$ cat config.mk
export PLATFORM = asap7
export DESIGN_NAME = mem_byte_writer_flat
export DESIGN_NICKNAME = d
export VERILOG_FILES = /design/src/rtl/mem_byte_writer_if.sv /design/src/rtl/mem_byte_writer.sv /design/src/flat_wrapper.sv
export SDC_FILE = /design/constraint.sdc
export NUM_CORES = 1
export LEC_CHECK = 0
export BUFFER_PORTS_ARGS = -buffer_cell BUFx2_ASAP7_75t_R
export CAP_MARGIN = 30
export CORE_ASPECT_RATIO = 0.6
export CORE_MARGIN = 2.5
export CORE_UTILIZATION = 63
export CORNER = TC
export DETAILED_ROUTE_END_ITERATION = 6
export PLACE_DENSITY = 0.88
export SLEW_MARGIN = 20
export SYNTH_ARGS = -nofsm -noshare
export SYNTH_HDL_FRONTEND = slang
export SYNTH_SLANG_ARGS = --single-unit
$ cat constraint.sdc
# times in ps, capacitances in fF
create_clock -name clk -period 470 [get_ports clk]
set_input_delay 117.5 -clock clk [delete_from_list [all_inputs] [get_ports clk]]
set_output_delay 117.5 -clock clk [all_outputs]
set_load 2 [all_outputs]
$ cat src/rtl/mem_byte_writer_if.sv
// RAM-side port bundle for mem_byte_writer: write strobe, address, write data
// and the synchronous read data returned by the byte RAM.
interface mem_byte_writer_if #(
  parameter int ADDR_WIDTH = 16,
  parameter int DATA_WIDTH = 8
) ();
  logic                  write_enable;
  logic [ADDR_WIDTH-1:0] addr;
  logic [DATA_WIDTH-1:0] DI;
  logic [DATA_WIDTH-1:0] DO;

  modport master (output write_enable, output addr, output DI, input DO);
  modport slave  (input write_enable, input addr, input DI, output DO);
endinterface

$ cat src/rtl/mem_byte_writer.sv
// Button-driven byte writer: debounced press writes sw at an auto-incrementing
// address and verifies it by readback; a second button zero-fills the RAM.
module mem_byte_writer #(
  parameter int ADDR_WIDTH = 16,
  parameter int DATA_WIDTH = 8,
  parameter int DB_CYCLES  = 1000000
) (
  input  logic                  clk,
  input  logic                  reset,
  input  logic [DATA_WIDTH-1:0] sw,
  input  logic                  btn_write,
  input  logic                  btn_clear,
  mem_byte_writer_if.master     ram,
  output logic                  busy,
  output logic [DATA_WIDTH-1:0] last_data,
  output logic                  err
);

  localparam int             CNT_W   = $clog2(DB_CYCLES);
  localparam logic [CNT_W-1:0] CNT_MAX = CNT_W'(DB_CYCLES - 1);

  typedef enum logic [2:0] {
    IDLE  = 3'd0,
    WRITE = 3'd1,
    READ  = 3'd2,
    CHECK = 3'd3,
    CLEAR = 3'd4
  } state_t;

  // bit 0 = write button, bit 1 = clear button
  logic [1:0]            sync1_r, sync2_r, stable_r, press_r;
  logic [CNT_W-1:0]      cnt_r [2];

  state_t                state_r, state_s;
  logic [ADDR_WIDTH-1:0] ptr_r, ptr_s;
  logic [DATA_WIDTH-1:0] di_r, di_s;
  logic [DATA_WIDTH-1:0] last_r, last_s;
  logic                  err_r, err_s;
  logic                  we_r, we_s;
  logic                  busy_r, busy_s;

  // Button synchronisers and debouncers; a press pulse fires when the stable level rises.
  always_ff @(posedge clk) begin
    if (reset) begin
      sync1_r  <= 2'b00;
      sync2_r  <= 2'b00;
      stable_r <= 2'b00;
      press_r  <= 2'b00;
      for (int i = 0; i < 2; i++) begin
        cnt_r[i] <= {CNT_W{1'b0}};
      end
    end else begin
      sync1_r <= {btn_clear, btn_write};
      sync2_r <= sync1_r;
      press_r <= 2'b00;
      for (int i = 0; i < 2; i++) begin
        if (sync2_r[i] == stable_r[i]) begin
          cnt_r[i] <= {CNT_W{1'b0}};
        end else if (cnt_r[i] == CNT_MAX) begin
          cnt_r[i]    <= {CNT_W{1'b0}};
          stable_r[i] <= sync2_r[i];
          press_r[i]  <= sync2_r[i];
        end else begin
          cnt_r[i] <= cnt_r[i] + CNT_W'(1);
        end
      end
    end
  end

  // Next-state, pointer, data and status logic for the write/verify/clear sequencer.
  always_comb begin
    state_s = state_r;
    ptr_s   = ptr_r;
    di_s    = di_r;
    last_s  = last_r;
    err_s   = err_r;
    case (state_r)
      IDLE: begin
        if (press_r[1]) begin
          state_s = CLEAR;
          ptr_s   = {ADDR_WIDTH{1'b0}};
          di_s    = {DATA_WIDTH{1'b0}};
        end else if (press_r[0]) begin
          state_s = WRITE;
          di_s    = sw;
        end else begin
          state_s = IDLE;
        end
      end
      WRITE: begin
        last_s  = di_r;
        state_s = READ;
      end
      READ: begin
        state_s = CHECK;
      end
      CHECK: begin
        if (ram.DO != di_r) begin
          err_s = 1'b1;
        end else begin
          err_s = err_r;
        end
        ptr_s   = ptr_r + ADDR_WIDTH'(1);
        state_s = IDLE;
      end
      CLEAR: begin
        ptr_s = ptr_r + ADDR_WIDTH'(1);
        if (ptr_r == {ADDR_WIDTH{1'b1}}) begin
          state_s = IDLE;
        end else begin
          state_s = CLEAR;
        end
      end
      default: begin
        state_s = IDLE;
      end
    endcase
    we_s   = (state_s == WRITE) || (state_s == CLEAR);
    busy_s = (state_s != IDLE);
  end

  // Sequencer state and registered RAM/status outputs.
  always_ff @(posedge clk) begin
    if (reset) begin
      state_r <= IDLE;
      ptr_r   <= {ADDR_WIDTH{1'b0}};
      di_r    <= {DATA_WIDTH{1'b0}};
      last_r  <= {DATA_WIDTH{1'b0}};
      err_r   <= 1'b0;
      we_r    <= 1'b0;
      busy_r  <= 1'b0;
    end else begin
      state_r <= state_s;
      ptr_r   <= ptr_s;
      di_r    <= di_s;
      last_r  <= last_s;
      err_r   <= err_s;
      we_r    <= we_s;
      busy_r  <= busy_s;
    end
  end

  assign ram.write_enable = we_r;
  assign ram.addr         = ptr_r;
  assign ram.DI           = di_r;
  assign busy             = busy_r;
  assign last_data        = last_r;
  assign err              = err_r;

endmodule
$ cat src/flat_wrapper.sv
// flat-port wrapper written by rule: the top's interface ports become plain ports
module mem_byte_writer_flat 
#(
  parameter int ADDR_WIDTH = 16,
  parameter int DATA_WIDTH = 8,
  parameter int DB_CYCLES  = 1000000
)
  (clk, reset, sw, btn_write, btn_clear, busy, last_data, err, ram_write_enable, ram_addr, ram_DI, ram_DO);
  mem_byte_writer_if #(.ADDR_WIDTH(ADDR_WIDTH), .DATA_WIDTH(DATA_WIDTH)) ram_i ();
  input  logic clk;
  input  logic reset;
  input  logic [DATA_WIDTH-1:0] sw;
  input  logic btn_write;
  input  logic btn_clear;
  output logic busy;
  output logic [DATA_WIDTH-1:0] last_data;
  output logic err;
  output wire logic [$bits(ram_i.write_enable)-1:0] ram_write_enable;
  output wire logic [$bits(ram_i.addr)-1:0] ram_addr;
  output wire logic [$bits(ram_i.DI)-1:0] ram_DI;
  input wire logic [$bits(ram_i.DO)-1:0] ram_DO;
  assign ram_write_enable = ram_i.write_enable;
  assign ram_addr = ram_i.addr;
  assign ram_DI = ram_i.DI;
  assign ram_i.DO = ram_DO;
  mem_byte_writer #(.ADDR_WIDTH(ADDR_WIDTH), .DATA_WIDTH(DATA_WIDTH), .DB_CYCLES(DB_CYCLES)) u_core (.clk(clk), .reset(reset), .sw(sw), .btn_write(btn_write), .btn_clear(btn_clear), .ram(ram_i), .busy(busy), .last_data(last_data), .err(err));
endmodule
==> results of run 1 <==
## per-stage QoR
step	worst slack (ps)	utilization (%)
finish	114	73.1
global route	101	73.1
CTS	116	73.1
detailed placement	122	70.7
global placement	126	70.7
floorplan	174	-
## cell families (layout without fill, tap and decap cells)
kind of cell | count (synthesis) | count (layout) | synth area share, %
flops | 86 | 86 | 44.6
compound gates | 61 | 61 | 11.8
xor+xnor | 22 | 22 | 6.31
simple gates | 190 | 190 | 31.0
buf+inv | 66 | 119 | 6.23
## worst max-delay path by stage
stage | endpoint | slack, ps | depth (start not counted)
global placement | u_core.cnt_r[0][8] | 126 | 4
floorplan | u_core.cnt_r[0][19] | 174 | 7
global route | u_core.cnt_r[0][8] | 101 | 5
CTS | u_core.cnt_r[0][8] | 116 | 4
detailed placement | u_core.cnt_r[0][8] | 122 | 4
finish | u_core.cnt_r[0][8] | 114 | 4
## per-layer routing
metal / wire length [um] / vias to the layer above / share of wire [%]
M7: 0 / - / 0
M5: 41 / 0 / 4.0
M4: 167 / 45 / 16
M6: 0 / 0 / 0
M2: 403 / 1953 / 39
M1: - / 1542 / -
M3: 421 / 253 / 41
## flip-flops by register name, summed over array words and instances, names as in the netlist
register	count
u_core.err	1
u_core.stable_r	2
u_core.ram.write_enable	1
u_core.busy	1
u_core.last_data	8
u_core.sync2_r	2
u_core.ram.addr	16
u_core.ram.DI	8
u_core.cnt_r	40
u_core.state_r	3
u_core.sync1_r	2
u_core.press_r	2
## cell usage in the layout (no fill, tap or decap), types with 3 or more instances in the layout
cell / n
AND2x2: 19
AND3x1: 36
AND4x1: 9
AND5x1: 3
AO21x1: 19
AO32x1: 9
AOI21x1: 7
BUFx2: 56
BUFx4: 9
DFFHQNx1: 86
INVx1: 48
NAND2x1: 37
NOR2x1: 16
NOR3x1: 3
OA211x2: 13
OAI21x1: 9
OR2x2: 14
OR3x1: 31
OR4x1: 17
OR5x1: 3
XNOR2x2: 3
XOR2x2: 18
## layout make-up
type	instances	area, um^2	area share, %
Multi-Input combinational cell	273	27.6	44.3
Sequential cell	86	25.1	40.2
Timing Repair Buffer	55	4.02	6.45
Inverter	48	2.10	3.37
Clock buffer	15	1.94	3.11
Tap cell	52	1.52	2.43
Clock inverter	1	0.0729	0.117
## report_power, final
part | total, mW | internal (mW) | switching (mW)
Clock | 0.147 | 0.0771 | 0.0701
Sequential | 0.216 | 0.216 | 0.000519
Combinational | 0.00950 | 0.00490 | 0.00456
==> results.toml, run 1 <==
[routing]
via_count = 3793
dr.pass1.iters = 4
drc_errors = 0
vias_per_cell = 7.16
drt-total-wl_mm = 1.03
ant_nets = 0
wl_per_cell_um = 1.95
drtIter0Drc = 137

[timing]
worst_pin_slew_ps = 194
setup_violations = 0
slew_headroom_pct = 39.5
fmax_mhz = 2810
slew_violations = 0
finalSetupTns_ps = 0
finalCritPeriodShare_pct = 75.8
hold_slack_ps = 46.2
fin_skew_ps = 4.30
min_period_ps = 356
finalHoldViolCount = 0
rsz0062_at_grt = "no"

[clock_tree]
hold_buffers = 0
path_clk_slew_ps = 25
h-tree-depth = 3
cts_tree = "built"
clk_latency_ps = 64
postCtsSetupBuffers = 0
numCtsBuffers = 9
clockBufferDepth = 2
cts.repair.resized = 0
cts.sinks = 86
root_buffer = "BUFx4"

[setup_path]
critPathMaxFanout = 20
cp_num_buf_inv = 0
cpMaxStageDelayCell = "AOI211x1"
crit_chain = "OR5x1 > NOR2x1 > AOI211x1 > OA211x2"
crit_required_ps = 527
cp-end-kind = "flop"
crit_start = "u_core.cnt_r[0][0]"
crit_type = "reg2reg"
cp_top_family = "compound AO/OA/AOI/OAI gates"
worstPathArrival_ps = 413
cp-start-kind = "flop"
r2r-start = "u_core.cnt_r[0][0]"
reg2reg_to = "u_core.cnt_r[0][8]"
reg2reg_slack_ps = 114
cp_slowest_stage_delay_ps = 95
worst-r2r-cell-count = 4

[global_routing]
grt_max_degree = 21
grt_pass1_wl_mm = 1.71
grt_use_m2_pct = 13.5
grtUsagem4_pct = 4.56
grt_pass1_vias = 3511
top_usage_layer = "M2"
grt_util_m3_pct = 10.1
grt_use_total_pct = 6.09
overflow = 0

[worst_hold_path]
hp-start = "u_core.sync1_r[0]"
min_delay_path_depth = 1
min_to = "u_core.sync2_r[0]"
hold_path_class = "reg2reg"

[floorplanning]
rows = 26
die_w_um = 17.2
core_area_um2 = 85.3
die_area_um2 = 212
die_h_um = 12.3
pin_count = 55
start_util_pct = 65.9

[pwr]
irDropWorstVdd_mv = 1.72
power.density_mw_per_mm2 = 5980
finalPower_uw = 373
power.leakage_nw = 58.4

[cells_and_area]
nNetsFinal = 493
synthToLayoutAreaGrowth_pct = 11.0
design_area_um2 = 62.3
antennaDiodeCount = 0
stdcell_count = 530
nFillCells = 396
final_layout_size_suffix_gt1_share_pct = 29.7

[synth]
synth_top_flop_cell = "DFFHQNx1"
synth_top_area_cell = "DFFHQNx1"
ys_warn_count = 1
yosys-top-cells-area = "DFFHQNx1, NAND2x1, AND3x1"
ys_types = 27
ys_seq_area_share_pct = 44.6
netlist_instances = 425
syn_area_um2 = 56.2
synth_top_area_share_pct = 44.6
synthTopCellsByCount = "DFFHQNx1, INVx1, NAND2x1, AND3x1, OR3x1"
ys_ff_latch = 86
async_flop_share_pct = 0
yosysMostFrequentCell = "DFFHQNx1"
avgSynthCellArea_um2 = 0.132
mappedNetlistNets = 445

[placed_design]
placed_area_um2 = 60.3
place_hpwl_um = 791
globalplace.congestion = 0.571
dp_cells = 514
io_buffers = 54

[status]
outcome = "complete, no violations"

[flow_run]
cap_violations = 0
Note: power is estimated with default switching activity, not from simulation.
==> inputs of run 2 (changes only) <==
- CORE_UTILIZATION: 63 -> 58
- PLACE_DENSITY: 0.88 -> 0.82
- clock period: 470 -> 360 ps (I/O delays scaled with it)
==> run 2 against run 1 <==
  * Count of clock-buffer cells in the layout down 1
  * Largest cell class unchanged
  * Clock power rose by 34%
  * Global-route usage fell by 0.32 points
  * Hold slack got worse by 4.5 ps
  * Largest power group unchanged
  * Wire length grew 2.5%
  * Utilization decreased by 5.1 points
  * Combinational power increased by 36%
  * Via count rose by 0.32%
==> results.toml, run 2 (same netlist as run 1, synthesis figures left out) <==
[cells_and_area]
multi_input_area_um2 = 27.6
final_common_cell = "DFFHQNx1"
final_cell_mix = "DFFHQNx1, BUFx2, INVx1"
synthToLayoutAreaGrowth_pct = 11.4
largest_reg_flops = 40
register_area_um2 = 25.1
nFillCells = 461
antennaDiodeCount = 0
nNetsFinal = 495
top_register = "u_core.cnt_r"
final_layout_size_suffix_gt1_share_pct = 29.9
fin_util_pct = 67.9

[routing]
wl_per_cell_um = 1.99
dr.pass1.iters = 4
ant_nets = 0
drt-total-wl_mm = 1.06
vias_per_cell = 7.14
drc_errors = 0
drtIter0Drc = 83
via_count = 3805

[worst_hold_path]
hold_path_class = "in2reg"
min_to = "u_core.ram.DI[4]"
hp-start = "sw[4]"
min_delay_path_depth = 2

[clock_tree]
hold_buffers = 0
numCtsBuffers = 9
clockBufferDepth = 2
path_clk_slew_ps = 27
cts_tree = "built"
cts.sinks = 86
clk_latency_ps = 65
root_buffer = "BUFx4"
cts.repair.resized = 0
h-tree-depth = 3
postCtsSetupBuffers = 0

[global_routing]
grt_pass1_wl_mm = 1.71
grt_pass1_vias = 3536
grt_use_total_pct = 5.77
overflow = 0
grt_max_degree = 21

[floorplanning]
die_area_um2 = 224
pin_count = 55
die_h_um = 12.6
start_util_pct = 61.0
rows = 27
core_area_um2 = 92.1
die_w_um = 17.7

[timing]
slew_headroom_pct = 57.0
fmax_mhz = 3160
timing.final.ws_setup_ps = 43.8
worst_pin_slew_ps = 137
rsz0062_at_grt = "no"
setup_violations = 0
min_period_ps = 316
fin_skew_ps = 4.65
finalSetupTns_ps = 0
slew_violations = 0
finalCritPeriodShare_pct = 87.8
finalHoldViolCount = 0

[setup_path]
cp_num_buf_inv = 0
worst-r2r-cell-count = 5
cpMaxStageDelayCell = "DFFHQNx1"
cp_slowest_stage_delay_ps = 70
cp-start-kind = "flop"
reg2reg_to = "u_core.cnt_r[0][19]"
cp_top_family = "simple AND/OR/NAND/NOR gates"
crit_required_ps = 412
critPathMaxFanout = 8
worstPathArrival_ps = 368
crit_type = "reg2reg"
crit_chain = "OR5x1 > OR4x1 > OR3x1 > XOR2x2 > AND2x2"
cp-end-kind = "flop"
reg2reg_slack_ps = 44
r2r-start = "u_core.cnt_r[0][0]"

[status]
outcome = "complete, no violations"

[placed_design]
io_buffers = 54
globalplace.congestion = 0.556
pre_cts_ws_ps = 45.5
place_hpwl_um = 804

[pwr]
power.leakage_nw = 58.7
power.density_mw_per_mm2 = 7860
irDropWorstVdd_mv = 3.47

[flow_run]
cap_violations = 0
-- run 2: cell types whose count changed in the layout (fill, tap and decap cells not counted), sizes merged --
cell,previous run,this run
BUF,70,71
-- run 2: worst reg2reg max path, stage delays in order, from the launching register on --
cell and delay, ps:
DFFHQNx1 70, OR5x1 68, OR4x1 68, OR3x1 43
XOR2x2 35, AND2x2 19
-- run 2: routing by layer --
metal / vias to the layer above / wire length (um) / track usage, %
M1: 1546 / - / -
M2: 1999 / 429 / 12.8
M3: 218 / 451 / 10.1
M4: 42 / 154 / 4.25
M5: 0 / 24 / 1.18
M6: 0 / 0 / 0
M7: - / 0 / 0
-- run 2: cell type report --
| cell class | count | area share [%] |
|---|---|---|
| multi-input cells | 273 | 44.1 |
| flip-flops and latches | 86 | 40.1 |
| repair buffers | 57 | 6.71 |
| inverters | 48 | 3.35 |
| clock buffers | 14 | 3.12 |
| well taps | 54 | 2.52 |
| clock inverters | 1 | 0.116 |
-- run 2: report_power, final --
group	internal, mW	switching [mW]	total [mW]
logic	0.00671	0.00616	0.0129
clock network	0.105	0.0927	0.197
registers	0.281	0.000627	0.282
-- run 2: worst max-delay path by stage --
stage	start	to	slack [ps]	cells past startpoint
floorplan	u_core.cnt_r[0][0]	u_core.cnt_r[0][19]	64	7
global placement	u_core.cnt_r[0][0]	u_core.cnt_r[0][19]	51	5
detailed placement	u_core.cnt_r[0][0]	u_core.cnt_r[0][19]	46	5
CTS	u_core.cnt_r[0][0]	u_core.cnt_r[0][19]	46	5
global route	u_core.cnt_r[0][0]	u_core.cnt_r[0][19]	36	5
finish	u_core.cnt_r[0][0]	u_core.cnt_r[0][19]	44	5
-- run 2: through the flow --
step / power, mW / hold WS [ps] / instance area, um^2 / cells
floorplan: 0.303 / 48.9 / 56.2 / 425
global placement: 0.307 / 49.2 / 60.6 / 518
detailed placement: 0.307 / 49.8 / 60.6 / 518
CTS: 0.495 / 41.0 / 62.6 / 533
global route: 0.503 / 38.2 / 62.6 / 533
finish: 0.492 / 41.7 / 62.6 / 533
==> inputs of run 3 (changes only) <==
- CORE_ASPECT_RATIO: 0.6 -> not set
- REMOVE_ABC_BUFFERS: not set -> 1
==> run 3 against run 2 <==
  * Global-route usage is 0.40 points lower
  * Via count is 1.6% lower
  * Hold slack worse by 6.9 ps
  * Critical path type unchanged
==> results.toml, run 3 (same netlist as run 1, synthesis figures left out) <==
[pwr]
power_frac_seq_pct = 59.7
switchingPower_uw = 105
irDropWorstVdd_mv = 2.86
power.density_mw_per_mm2 = 7480
power_frac_comb_pct = 2.8
internal_power_uw = 366
finalPower_uw = 471
sw_frac_of_total_pct = 22.4
pwr-share-clk_pct = 37.5
power.leakage_nw = 58.5

[cells_and_area]
design_area_um2 = 63.0
final_common_cell = "DFFHQNx1"
final_layout_size_suffix_gt1_share_pct = 30.3
stdcell_count = 552
largest_reg_flops = 40
final_cell_mix = "DFFHQNx1, BUFx2, INVx1"
nNetsFinal = 497
synthToLayoutAreaGrowth_pct = 12.1
top_register = "u_core.cnt_r"
antennaDiodeCount = 0

[timing]
finalCritPeriodShare_pct = 87.9
fin_skew_ps = 8.60
finalHoldViolCount = 0
min_period_ps = 316
slew_headroom_pct = 57.4
slew_violations = 0
rsz0062_at_grt = "no"
worst_pin_slew_ps = 136
finalSetupTns_ps = 0
hold_slack_ps = 34.8
setup_violations = 0
fmax_mhz = 3160

[setup_path]
cpMaxStageDelayCell = "DFFHQNx1"
cp-start-kind = "flop"
reg2reg_slack_ps = 44
path_depth = 5
r2r-start = "u_core.cnt_r[0][0]"
crit_chain = "OR5x1 > OR4x1 > OR3x1 > XOR2x2 > AND2x2"
critPathMaxFanout = 8
cp_slowest_stage_delay_ps = 74
cp_top_family = "simple AND/OR/NAND/NOR gates"
reg2reg_to = "u_core.cnt_r[0][19]"
worst-r2r-cell-count = 5
worstPathArrival_ps = 371
cp-end-kind = "flop"
crit_type = "reg2reg"
crit_required_ps = 415
cp_num_buf_inv = 0

[floorplanning]
die_area_um2 = 220
die_h_um = 14.8
start_util_pct = 60.8
rows = 35
pin_count = 55
die_w_um = 14.8
core_area_um2 = 92.4

[global_routing]
grt_pass1_wl_mm = 1.62
grt_use_total_pct = 5.37
overflow = 0
grt_pass1_vias = 3500
grt_max_degree = 21

[clock_tree]
numCtsBuffers = 9
path_clk_slew_ps = 44
cts_tree = "built"
cts.sinks = 86
h-tree-depth = 3
cts.repair.resized = 0
clockBufferDepth = 2
hold_buffers = 0
clk_latency_ps = 68
postCtsSetupBuffers = 0
root_buffer = "BUFx2"

[routing]
wl_per_cell_um = 1.80
dr.pass1.iters = 3
drt-total-wl_um = 995
vias_per_cell = 6.78
via_count = 3743
drc_errors = 0
ant_nets = 0
drtIter0Drc = 127

[placed_design]
place_hpwl_um = 760
io_buffers = 54
dp_cells = 536
globalplace.congestion = 0.538
placed_area_um2 = 61.2

[worst_hold_path]
hp-start = "sw[5]"
min_to = "u_core.ram.DI[5]"
hold_path_class = "in2reg"
min_delay_path_depth = 2

[status]
outcome = "complete, no violations"

[flow_run]
cap_violations = 0
-- run 3: changes by cell type in the layout (fill, tap and decap cells not counted), sizes merged --
cell,previous run,this run
BUF,71,72
INV,49,51
-- run 3: worst max path at each step --
stage	from	endpoint
after floorplan	u_core.cnt_r[0][16]	u_core.cnt_r[0][8]
after global placement	u_core.cnt_r[0][0]	u_core.cnt_r[0][19]
after detailed placement	u_core.cnt_r[0][0]	u_core.cnt_r[0][15]
after CTS	u_core.cnt_r[0][1]	u_core.cnt_r[0][19]
after global routing	u_core.cnt_r[1][0]	u_core.cnt_r[1][11]
final	u_core.cnt_r[0][0]	u_core.cnt_r[0][19]
-- run 3: worst register-to-register path, stage delays in order, from the launching register on --
cell	delay [ps]
DFFHQNx1	74
OR5x1	68
OR4x1	67
OR3x1	43
XOR2x2	36
AND2x2	19
-- run 3: stage by stage --
step | worst slack, ps | util, %
2_1_floorplan | 44.7 | -
3_3_place_gp | 52.6 | 66.3
3_5_place_dp | 48.7 | 66.3
4_1_cts | 45.3 | 68.2
5_1_grt | 35.6 | 68.2
6_report | 43.6 | 68.2
-- run 3: power by group through the flow --
stage	registers (mW)	clock network [mW]	logic (mW)
after global placement	0.294	0	0.0131
after detailed placement	0.294	0	0.0132
final	0.281	0.177	0.0133
after floorplan	0.294	0	0.00649
after global routing	0.281	0.186	0.0139
after CTS	0.281	0.178	0.0133
-- run 3: layout make-up --
cell class / instances / area [um^2]
well taps: 70 / 2.04
clock inverters: 3 / 0.248
repair buffers: 59 / 4.37
fillers: 489 / 29.4
clock buffers: 13 / 1.53
multi-input cells: 273 / 27.6
flip-flops and latches: 86 / 25.1
inverters: 48 / 2.10
-- run 3: per-layer routing --
layer  vias up  track usage (%)  wire length (um)
M5           0             1.74                38
M2        1968             12.5               429
M4          43             1.64                72
M1        1551                -                 -
M3         181             10.2               454
M7           -                0                 0
M6           0                0                 0
